===== config.mk =====
export PLATFORM = ihp-sg13g2
export DESIGN_NAME = fifo_nw_1r_sync_flat
export DESIGN_NICKNAME = d
export VERILOG_FILES = /design/src/rtl/fifo_nw_1r_sync_if.sv /design/src/rtl/fifo_nw_1r_sync.sv /design/src/flat_wrapper.sv
export SDC_FILE = /design/constraint.sdc
export NUM_CORES = 2
export LEC_CHECK = 0
export ABC_AREA = 0
export BUFFER_PORTS_ARGS = -buffer_cell sg13g2_buf_4
export CAP_MARGIN = 25
export CORE_ASPECT_RATIO = 0.6
export CORE_MARGIN = 20
export CORE_UTILIZATION = 55
export DETAILED_ROUTE_END_ITERATION = 7
export GPL_ROUTABILITY_DRIVEN = 0
export GPL_TIMING_DRIVEN = 0
export HOLD_SLACK_MARGIN = 0.02
export MAX_ROUTING_LAYER = Metal4
export PLACE_DENSITY = 0.74
export SYNTH_ARGS = -nofsm -noshare
export SYNTH_HDL_FRONTEND = slang
export SYNTH_SLANG_ARGS = --single-unit

===== constraint.sdc =====
create_clock -name Clk -period 1.8 [get_ports Clk]
set_input_delay 0.27 -clock Clk [delete_from_list [all_inputs] [get_ports Clk]]
set_output_delay 0.27 -clock Clk [all_outputs]
set_load 0.05 [all_outputs]

===== src/rtl/fifo_nw_1r_sync_if.sv =====
// Bundle of the multi-lane write / single read FIFO signals; the master side drives inputs, the slave side is the FIFO.
// Optional error statistics ports appear when FIFO_ERR_STATS_EN is defined.
interface fifo_nw_1r_sync_if #(
    parameter int DATA_WIDTH    = 65,
    parameter int ADDRESS_WIDTH = 4,
    parameter int WR_PORTS      = 2,
    parameter int WCNT_WIDTH    = 2
);
    logic                           Clear_in;
    logic [WR_PORTS*DATA_WIDTH-1:0] Data_in;
    logic [WCNT_WIDTH-1:0]          WriteCount_in;
    logic                           Write_ready_out;
    logic                           Full_out;
    logic                           Almost_full_out;
    logic                           Overflow_out;
    logic                           ReadEn_in;
    logic [DATA_WIDTH-1:0]          Data_out;
    logic                           Data_valid;
    logic                           Empty_out;
    logic [ADDRESS_WIDTH:0]         Count_out;
`ifdef FIFO_ERR_STATS_EN
    logic [15:0]                    Drop_count_out;
    logic                           Underflow_out;

    modport master (
        output Clear_in, Data_in, WriteCount_in, ReadEn_in,
        input  Write_ready_out, Full_out, Almost_full_out, Overflow_out,
        input  Data_out, Data_valid, Empty_out, Count_out,
        input  Drop_count_out, Underflow_out
    );

    modport slave (
        input  Clear_in, Data_in, WriteCount_in, ReadEn_in,
        output Write_ready_out, Full_out, Almost_full_out, Overflow_out,
        output Data_out, Data_valid, Empty_out, Count_out,
        output Drop_count_out, Underflow_out
    );
`else
    modport master (
        output Clear_in, Data_in, WriteCount_in, ReadEn_in,
        input  Write_ready_out, Full_out, Almost_full_out, Overflow_out,
        input  Data_out, Data_valid, Empty_out, Count_out
    );

    modport slave (
        input  Clear_in, Data_in, WriteCount_in, ReadEn_in,
        output Write_ready_out, Full_out, Almost_full_out, Overflow_out,
        output Data_out, Data_valid, Empty_out, Count_out
    );
`endif
endinterface


===== src/rtl/fifo_nw_1r_sync.sv =====
// Single-clock FIFO: up to WR_PORTS entries written per cycle (all-or-nothing), one registered read per cycle.
// Define FIFO_ERR_STATS_EN to add Drop_count_out (rejected lanes, saturating) and sticky Underflow_out.
module fifo_nw_1r_sync #(
    parameter int DATA_WIDTH    = 65,
    parameter int ADDRESS_WIDTH = 4,
    parameter int FIFO_DEPTH    = 1 << ADDRESS_WIDTH,
    parameter int WR_PORTS      = 2,
    parameter int WCNT_WIDTH    = 2,
    parameter int AFULL_THRESH  = FIFO_DEPTH - WR_PORTS
) (
    input  logic              Clk,
    input  logic              Reset_n,
    fifo_nw_1r_sync_if.slave  io
);
    localparam int CW = ADDRESS_WIDTH + 1;
    localparam logic [CW-1:0]         DEPTH_C = CW'(FIFO_DEPTH);
    localparam logic [CW-1:0]         AFULL_C = CW'(AFULL_THRESH);
    localparam logic [CW-1:0]         PORTS_C = CW'(WR_PORTS);
    localparam logic [WCNT_WIDTH-1:0] NMAX_C  = WCNT_WIDTH'(WR_PORTS);

    logic [DATA_WIDTH-1:0]    r_mem [FIFO_DEPTH];
    logic [ADDRESS_WIDTH-1:0] r_wptr;
    logic [ADDRESS_WIDTH-1:0] r_rptr;
    logic [CW-1:0]            r_count;
    logic [DATA_WIDTH-1:0]    r_data_out;
    logic                     r_data_valid;
    logic                     r_overflow;

    logic [CW-1:0]            w_free;
    logic [CW-1:0]            w_n_ext;
    logic [CW-1:0]            w_count_next;
    logic [ADDRESS_WIDTH-1:0] w_wptr_next;
    logic                     w_wr_ok;
    logic                     w_wr_reject;
    logic                     w_rd_ok;
    logic [WR_PORTS-1:0]      w_lane_we;
    logic [ADDRESS_WIDTH-1:0] w_lane_addr [WR_PORTS];
    logic [DATA_WIDTH-1:0]    w_lane_data [WR_PORTS];

    // Space is judged on the pre-read count, so a same-cycle read never makes room for a write.
    always_comb begin
        w_free       = DEPTH_C - r_count;
        w_n_ext      = CW'(io.WriteCount_in);
        w_wr_ok      = (io.WriteCount_in != '0) && (io.WriteCount_in <= NMAX_C) && (w_n_ext <= w_free);
        w_wr_reject  = (io.WriteCount_in != '0) && !w_wr_ok;
        w_rd_ok      = io.ReadEn_in && (r_count != '0);
        w_wptr_next  = r_wptr;
        w_count_next = r_count;
        if (w_wr_ok) begin
            w_wptr_next  = r_wptr + ADDRESS_WIDTH'(io.WriteCount_in);
            w_count_next = w_count_next + w_n_ext;
        end
        if (w_rd_ok) begin
            w_count_next = w_count_next - CW'(1);
        end
    end

    // Lane addresses wrap naturally in ADDRESS_WIDTH bits, so a straddling write splits across the end.
    for (genvar gi = 0; gi < WR_PORTS; gi++) begin : g_lane
        localparam logic [WCNT_WIDTH-1:0] LANE_N = WCNT_WIDTH'(gi);
        assign w_lane_we[gi]   = w_wr_ok && !io.Clear_in && (LANE_N < io.WriteCount_in);
        assign w_lane_addr[gi] = r_wptr + ADDRESS_WIDTH'(gi);
        assign w_lane_data[gi] = io.Data_in[gi*DATA_WIDTH +: DATA_WIDTH];
    end

    always_ff @(posedge Clk) begin
        for (int k = 0; k < WR_PORTS; k++) begin
            if (w_lane_we[k]) begin
                r_mem[w_lane_addr[k]] <= w_lane_data[k];
            end
        end
    end

    always_ff @(posedge Clk or negedge Reset_n) begin
        if (!Reset_n) begin
            r_wptr       <= '0;
            r_rptr       <= '0;
            r_count      <= '0;
            r_data_out   <= '0;
            r_data_valid <= 1'b0;
            r_overflow   <= 1'b0;
        end else if (io.Clear_in) begin
            r_wptr       <= '0;
            r_rptr       <= '0;
            r_count      <= '0;
            r_data_valid <= 1'b0;
            r_overflow   <= 1'b0;
        end else begin
            r_overflow   <= w_wr_reject;
            r_data_valid <= w_rd_ok;
            r_wptr       <= w_wptr_next;
            r_count      <= w_count_next;
            if (w_rd_ok) begin
                r_data_out <= r_mem[r_rptr];
                r_rptr     <= r_rptr + ADDRESS_WIDTH'(1);
            end
        end
    end

`ifdef FIFO_ERR_STATS_EN
    logic [15:0] r_drop_count;
    logic        r_underflow;
    logic [16:0] w_drop_sum;

    assign w_drop_sum = {1'b0, r_drop_count} + 17'(io.WriteCount_in);

    always_ff @(posedge Clk or negedge Reset_n) begin
        if (!Reset_n) begin
            r_drop_count <= '0;
            r_underflow  <= 1'b0;
        end else if (io.Clear_in) begin
            r_drop_count <= '0;
            r_underflow  <= 1'b0;
        end else begin
            if (w_wr_reject) begin
                r_drop_count <= w_drop_sum[16] ? 16'hFFFF : w_drop_sum[15:0];
            end
            if (io.ReadEn_in && (r_count == '0)) begin
                r_underflow <= 1'b1;
            end
        end
    end

    assign io.Drop_count_out = r_drop_count;
    assign io.Underflow_out  = r_underflow;
`endif

    assign io.Data_out        = r_data_out;
    assign io.Data_valid      = r_data_valid;
    assign io.Overflow_out    = r_overflow;
    assign io.Count_out       = r_count;
    assign io.Empty_out       = (r_count == '0);
    assign io.Full_out        = (r_count == DEPTH_C);
    assign io.Almost_full_out = (r_count >= AFULL_C);
    assign io.Write_ready_out = (w_free >= PORTS_C);
endmodule


===== src/flat_wrapper.sv =====
// flat-port wrapper written by rule: the top's interface ports become plain ports
module fifo_nw_1r_sync_flat 
#(
    parameter int DATA_WIDTH    = 65,
    parameter int ADDRESS_WIDTH = 4,
    parameter int FIFO_DEPTH    = 1 << ADDRESS_WIDTH,
    parameter int WR_PORTS      = 2,
    parameter int WCNT_WIDTH    = 2,
    parameter int AFULL_THRESH  = FIFO_DEPTH - WR_PORTS
)
  (Clk, Reset_n, io_Clear_in, io_Data_in, io_WriteCount_in, io_ReadEn_in, io_Write_ready_out, io_Full_out, io_Almost_full_out, io_Overflow_out, io_Data_out, io_Data_valid, io_Empty_out, io_Count_out);
  fifo_nw_1r_sync_if #(.DATA_WIDTH(DATA_WIDTH), .ADDRESS_WIDTH(ADDRESS_WIDTH), .WR_PORTS(WR_PORTS), .WCNT_WIDTH(WCNT_WIDTH)) io_i ();
  input  logic Clk;
  input  logic Reset_n;
  input wire logic [$bits(io_i.Clear_in)-1:0] io_Clear_in;
  input wire logic [$bits(io_i.Data_in)-1:0] io_Data_in;
  input wire logic [$bits(io_i.WriteCount_in)-1:0] io_WriteCount_in;
  input wire logic [$bits(io_i.ReadEn_in)-1:0] io_ReadEn_in;
  output wire logic [$bits(io_i.Write_ready_out)-1:0] io_Write_ready_out;
  output wire logic [$bits(io_i.Full_out)-1:0] io_Full_out;
  output wire logic [$bits(io_i.Almost_full_out)-1:0] io_Almost_full_out;
  output wire logic [$bits(io_i.Overflow_out)-1:0] io_Overflow_out;
  output wire logic [$bits(io_i.Data_out)-1:0] io_Data_out;
  output wire logic [$bits(io_i.Data_valid)-1:0] io_Data_valid;
  output wire logic [$bits(io_i.Empty_out)-1:0] io_Empty_out;
  output wire logic [$bits(io_i.Count_out)-1:0] io_Count_out;
  assign io_i.Clear_in = io_Clear_in;
  assign io_i.Data_in = io_Data_in;
  assign io_i.WriteCount_in = io_WriteCount_in;
  assign io_i.ReadEn_in = io_ReadEn_in;
  assign io_Write_ready_out = io_i.Write_ready_out;
  assign io_Full_out = io_i.Full_out;
  assign io_Almost_full_out = io_i.Almost_full_out;
  assign io_Overflow_out = io_i.Overflow_out;
  assign io_Data_out = io_i.Data_out;
  assign io_Data_valid = io_i.Data_valid;
  assign io_Empty_out = io_i.Empty_out;
  assign io_Count_out = io_i.Count_out;
  fifo_nw_1r_sync #(.DATA_WIDTH(DATA_WIDTH), .ADDRESS_WIDTH(ADDRESS_WIDTH), .FIFO_DEPTH(FIFO_DEPTH), .WR_PORTS(WR_PORTS), .WCNT_WIDTH(WCNT_WIDTH), .AFULL_THRESH(AFULL_THRESH)) u_core (.Clk(Clk), .Reset_n(Reset_n), .io(io_i));
endmodule

# Word-level counts from Yosys, hierarchy flattened
# Memories as Yosys holds them, arrays and structs flattened. A register that Yosys moved wholly into a read port is not among the register bits.
# Index checks and enable logic that the tools add are counted.
dict set report totals {
  register_bits 15
  mem_bits_rw 1040
  inputBits 136
  mem_count 1
}
dict set report classes {
  n_addsub 6
  n_lt_le_gt_ge 6
  eq_ne 1
  mux 13
  bitwise 1
  reduce_logical 16
}
# memory depth word_bits rd rd_ports_with_merged_regs wr line_no
set mem_list {}
lappend mem_list {u_core.r_mem 16 65 1 1 2 fifo_nw_1r_sync.sv:21} ;# logic [DATA_WIDTH-1:0] r_mem [FIFO_DEPTH];
# operator count
set ops {}
lappend ops {{4-bit two-way mux} 4}
lappend ops {{5-bit two-way mux} 3}
lappend ops {{4-bit by 1-bit adder with 4-bit output, second input constant} 2}
lappend ops {{1-bit logical AND} 7}
lappend ops {{1-bit two-way mux} 6}
lappend ops {{2-bit nonzero test} 3}
lappend ops {{5-bit by 2-bit adder with 5-bit output} 1}
lappend ops {{5-bit equality test, second input constant} 1}
lappend ops {{5-bit by 2-bit >= comparator with 1-bit output, second input constant} 1}
lappend ops {{5-bit by 4-bit >= comparator with 1-bit output, second input constant} 1}
lappend ops {{2-bit by 5-bit <= comparator with 1-bit output} 1}
lappend ops {{5-bit zero test} 1}
lappend ops {{5-bit nonzero test} 1}
lappend ops {{5-bit by 1-bit subtractor with 5-bit output, second input constant} 1}
lappend ops {{5-bit subtractor, first input constant} 1}
lappend ops {{4-bit by 2-bit adder with 4-bit output} 1}
lappend ops {{1-bit by 2-bit < comparator with 1-bit output, first input constant} 2}
lappend ops {{1-bit zero test} 3}
lappend ops {{2-bit <= comparator, second input constant} 1}
lappend ops {{2-bit AND reduction} 1}
lappend ops {{1-bit inverter} 1}

# Depth between registers and ports, before layout
dict set report depth {
  ltp_word 7
  mapped_depth 14
}

# Worst setup path after synthesis
# No wires, ideal clock.
dict set report synth_timing {
  path_kind {register to register}
  from {register u_core.r_count[1], in the netlist u_core.io.Count_out[1]}
  to {register u_core.r_data_out[0], in the netlist u_core.io.Data_out[0], read port of u_core.r_mem}
  t_arrival_ns 1.709
  t_required_ns 1.682
  path_slack_ns -0.028
  stages_incl_launch_ff 11
  path_buffers 5
  path_cell_list {dfrbpq_1 -> buf_16 -> nor4_2 -> nor2b_1 -> nand2b_1 -> buf_2 -> nor2_1 -> buf_4 -> buf_8 -> buf_4 -> mux2_1}
}
dict set report synth_via {
  elab_chain_len 3
}
# element line_no
set synth_lines {}
lappend synth_lines {{start, declared} fifo_nw_1r_sync.sv:24} ;# logic [CW-1:0] r_count;
lappend synth_lines {{start signal, assigned} fifo_nw_1r_sync.sv:92} ;# r_count <= w_count_next;
lappend synth_lines {{5-bit nonzero test} fifo_nw_1r_sync.sv:46} ;# w_rd_ok = io.ReadEn_in && (r_count != '0);
lappend synth_lines {{1-bit logical AND} fifo_nw_1r_sync.sv:46}
lappend synth_lines {{2-bit AND reduction (no line)} --}
lappend synth_lines {{end, declared} fifo_nw_1r_sync.sv:25} ;# logic [DATA_WIDTH-1:0] r_data_out;
# No other way between the ends.
# A chain may end at the register's enable or synchronous reset.

==> impl_metrics.yaml <==
yosys:
  synth_area_per_cell_um2: 20.26
  ys.warnings.count: 1
  synth_xor_area_frac: 0.001324
  synthSimpleGateAreaFrac: 0.1026
  synth_comb_area_leader: "multiplexers"
  synth_mux_area_frac: 0.1670
  synth_compound_area_frac: 0.1273
  synth-main-ff-cell: "dfrbpq_1"
  syn_area_mm2: 0.1096
  netlist_instances: 5412
  synth.yosys.seq_area_share: 0.5004
  synth_cell_types: 37
  synth_seq_cells: 1120
floorplan:
  die_w_um: 616.4
  coreArea_mm2: 0.1960
  die_area_mm2: 0.2379
  num_tap_cells: 0
  placement_rows: 90
  start_util: 0.5596
  die_h_um: 385.9
  ios: 212
worst_setup_path:
  cp-end-kind: "register"
  critPathArrivalTime_ns: 2.46
  cp_cell_sequence: "buf_8 -> and2_1 -> o21ai_1 -> nand4_1 -> buf_2 -> buf_8 -> buf_16 -> buf_16 -> buf_16 -> a221oi_1 -> buf_2 -> buf_8 -> buf_16 -> buf_16 -> buf_16 -> nand2b_1 -> o21ai_1"
  startpoint: "u_core.io.Count_out[0]"
  cp_slowest_cell: "a221oi_1"
  rr_worst_depth: 17
  r2r-end: "u_core.r_mem[7][39]"
  path_max_fanout: 8
  slowest_delay_ns: 0.29
  crit_top_cell: "buf_16"
  crit_required_ns: 2.12
  r2r_setup_slack_ns: -0.35
  startpoint_type: "register"
  r2r_start: "u_core.io.Count_out[0]"
  setup.worst_path.class: "register to register"
cts:
  h-tree-depth: 5
  cts_buffers: 189
  cts.clk_slew.worst_paths_ns: 0.03
  ctsRootBufferMaster: "buf_16"
  clk_latency_ns: 0.47
  tritoncts: "done"
  clock_path_buffers: 4
  cts.sinks: 1120
pwr:
  intPower_mw: 68.37
  vdd_drop_max_v: 0.02144
  clock_power_share: 0.276
  swShare: 0.2395
  power_density_mw_per_mm2: 630.1
  pwr-share-seq: 0.486
  leakagePower_nw: 4814
  comb_power_share: 0.238
  switchingPower_mw: 21.53
  power.total_mw: 89.91
sta:
  fmax_mhz: 465.7
  finalWorstSetupSlack_ns: -0.3475
  timing_hold_violations_final: 0
  min_period_over_period: 1.193
  skew_ns: 0.05088
  drv_fanout: 1
  rsz0062_at_grt: "true"
  timing.hold.ws_ns: 0.1211
  drv_slew: 0
  worstMarginPinSlew_ns: 0.5728
  fin_crit_ns: 2.148
  setup_violations: 1069
  max_slew_margin: 0.7715
placed_design:
  post-place-ws_ns: -1.548
  place_area_mm2: 0.1215
  numPortBuffers: 79
  dp_hpwl_mm: 271.0
routing:
  routed.top_layer: "Metal4"
  final_antenna_net_count: 0
  wl_metal3_mm: 189.2
  drc_errors: 3
  viasPerCell: 7.281
  vias: 53680
  dr.pass1.iters: 8
  drtIter0Drc: 6682
  wirelength_mm: 375.4
  wl_metal2_mm: 147.8
  wl_per_cell_um: 50.93
  wl_metal4_mm: 38.39
cells_and_area:
  fillers: 7402
  area_growth_pct: 30.13
  area.sequential_mm2: 0.05488
  final_layout_size_suffix_gt1_frac: 0.1608
  multi_input_area_mm2: 0.04367
  utilization: 0.7282
  design_area_mm2: 0.1427
  fin_nets: 7497
min_path:
  worstHoldPathCells: 3
  hold_path_class: "input port to register"
  holdPathEnd: "u_core.r_mem[3][48]"
  min_from: "io_Data_in[113]"
outcome:
  status: "finished, violations left"
  violations: "design-rule violations, max-fanout violations, negative setup slack"
grt:
  overflow: 0
  grt_pass1_wl_mm: 484.7
  antenna_found_initial: 4
  grt.total_usage: 0.2571
  grt_pass1_vias: 50450
  grt_max_degree: 17
flow_run:
  drv_cap: 0
## through the flow
step / TNS (ns) / cells
6_report: -175.74 / 7372
5_1_grt: -237.61 / 7372
4_1_cts: -112.40 / 7273
3_5_place_dp: -881.27 / 6960
3_3_place_gp: -31.76 / 6530
2_1_floorplan: 0 / 6451
## cells by family after synthesis
logic type | count (synthesis)
flip-flops | 1120
AND/OR/NAND/NOR | 1275
multiplexers | 657
buffers and inverters | 1068
other | 1
XOR/XNOR | 10
AO/OA/AOI/OAI | 1281
## power groups by stage
| stage | clock network, mW | registers, mW | logic [mW] |
|---|---|---|---|
| 3_5_place_dp | 0 | 43.7 | 18.9 |
| 4_1_cts | 24.3 | 43.5 | 20.1 |
| 3_3_place_gp | 0 | 43.5 | 17.9 |
| 5_1_grt | 25.4 | 44.0 | 22.3 |
| 6_report | 24.8 | 43.7 | 21.4 |
| 2_1_floorplan | 0 | 44.1 | 11.8 |
## layout by cell type, fill, tap and decap left out, types with 88 or more instances in the layout
| cell | count |
|---|---|
| a22oi_1 | 197 |
| buf_2 | 247 |
| mux4_1 | 320 |
| buf_16 | 435 |
| nand2_1 | 143 |
| nand3_1 | 265 |
| nand2b_1 | 270 |
| tiehi | 1040 |
| inv_1 | 329 |
| and2_1 | 463 |
| mux2_1 | 337 |
| nor2_1 | 88 |
| o21ai_1 | 533 |
| buf_8 | 240 |
| buf_1 | 491 |
| buf_4 | 228 |
| dfrbpq_1 | 1114 |
| a21o_1 | 523 |
## critical path: cells and delay by family (launching register included)
kind | cells | cell delay [ns]
and+or+nand+nor | 3 | 0.29
DFF | 1 | 0.19
AOI/OAI and AO/OA | 3 | 0.45
buffers and inverters | 11 | 1.00
## cell usage after synthesis, types with 34 or more instances
master / count / area, um^2
nand2_1: 143 / 1038
buf_16: 34 / 1542
mux4_1: 320 / 12190
dfrbpq_1: 1120 / 54870
nand2b_1: 270 / 2449
buf_1: 392 / 2845
nand3_1: 265 / 2404
a22oi_1: 197 / 2137
buf_8: 110 / 2595
inv_1: 329 / 1791
buf_2: 111 / 1007
buf_4: 91 / 1321
nor2_1: 88 / 638.7
a21o_1: 524 / 6655
o21ai_1: 533 / 4835
mux2_1: 337 / 6115
and2_1: 465 / 4218
## final cells by class
cell class	count	area share
clock buffer	201	0.06390
sequential	1120	0.3846
antenna	1	0.00003815
inverter	330	0.01260
timing repair buffer	743	0.1031
buffer	714	0.07680
multi-input combinational	3223	0.3061
tie	1040	0.05290
## what timing repair did
action                                  4_1_cts  5_1_grt
hold buffers                                 17        0
endpoints found under the setup margin     1118     1088
gates resized for setup                     907      385
pin swaps                                    48       51
setup buffers                               112      114
hold endpoints to repair                     34        0
## layer usage
| metal | up-vias | global-route usage |
|---|---|---|
| Metal1 | 22790 | - |
| Metal5 | - | - |
| Metal2 | 26140 | 0.3837 |
| Metal4 | 0 | 0.006933 |
| Metal3 | 4745 | 0.3563 |
## how the worst max path moves through the flow
stage	to	cells past startpoint	slack [ns]
floorplan	u_core.r_mem[0][14]	13	0.02
global placement	u_core.io.Data_out[19]	6	-0.49
detailed placement	u_core.r_mem[8][20]	17	-1.55
CTS	u_core.r_mem[7][39]	17	-0.24
global route	u_core.r_mem[7][58]	17	-0.37
finish	u_core.r_mem[7][39]	17	-0.35
## sequential cells by signal, summed over array words and instances, names as in the netlist
register,cells
u_core.io.Data_out,65
u_core.io.Count_out,5
u_core.r_mem,1040
u_core.r_rptr,4
u_core.io.Overflow_out,1
u_core.r_wptr,4
u_core.io.Data_valid,1
Note: power is estimated with default switching activity, not from simulation.
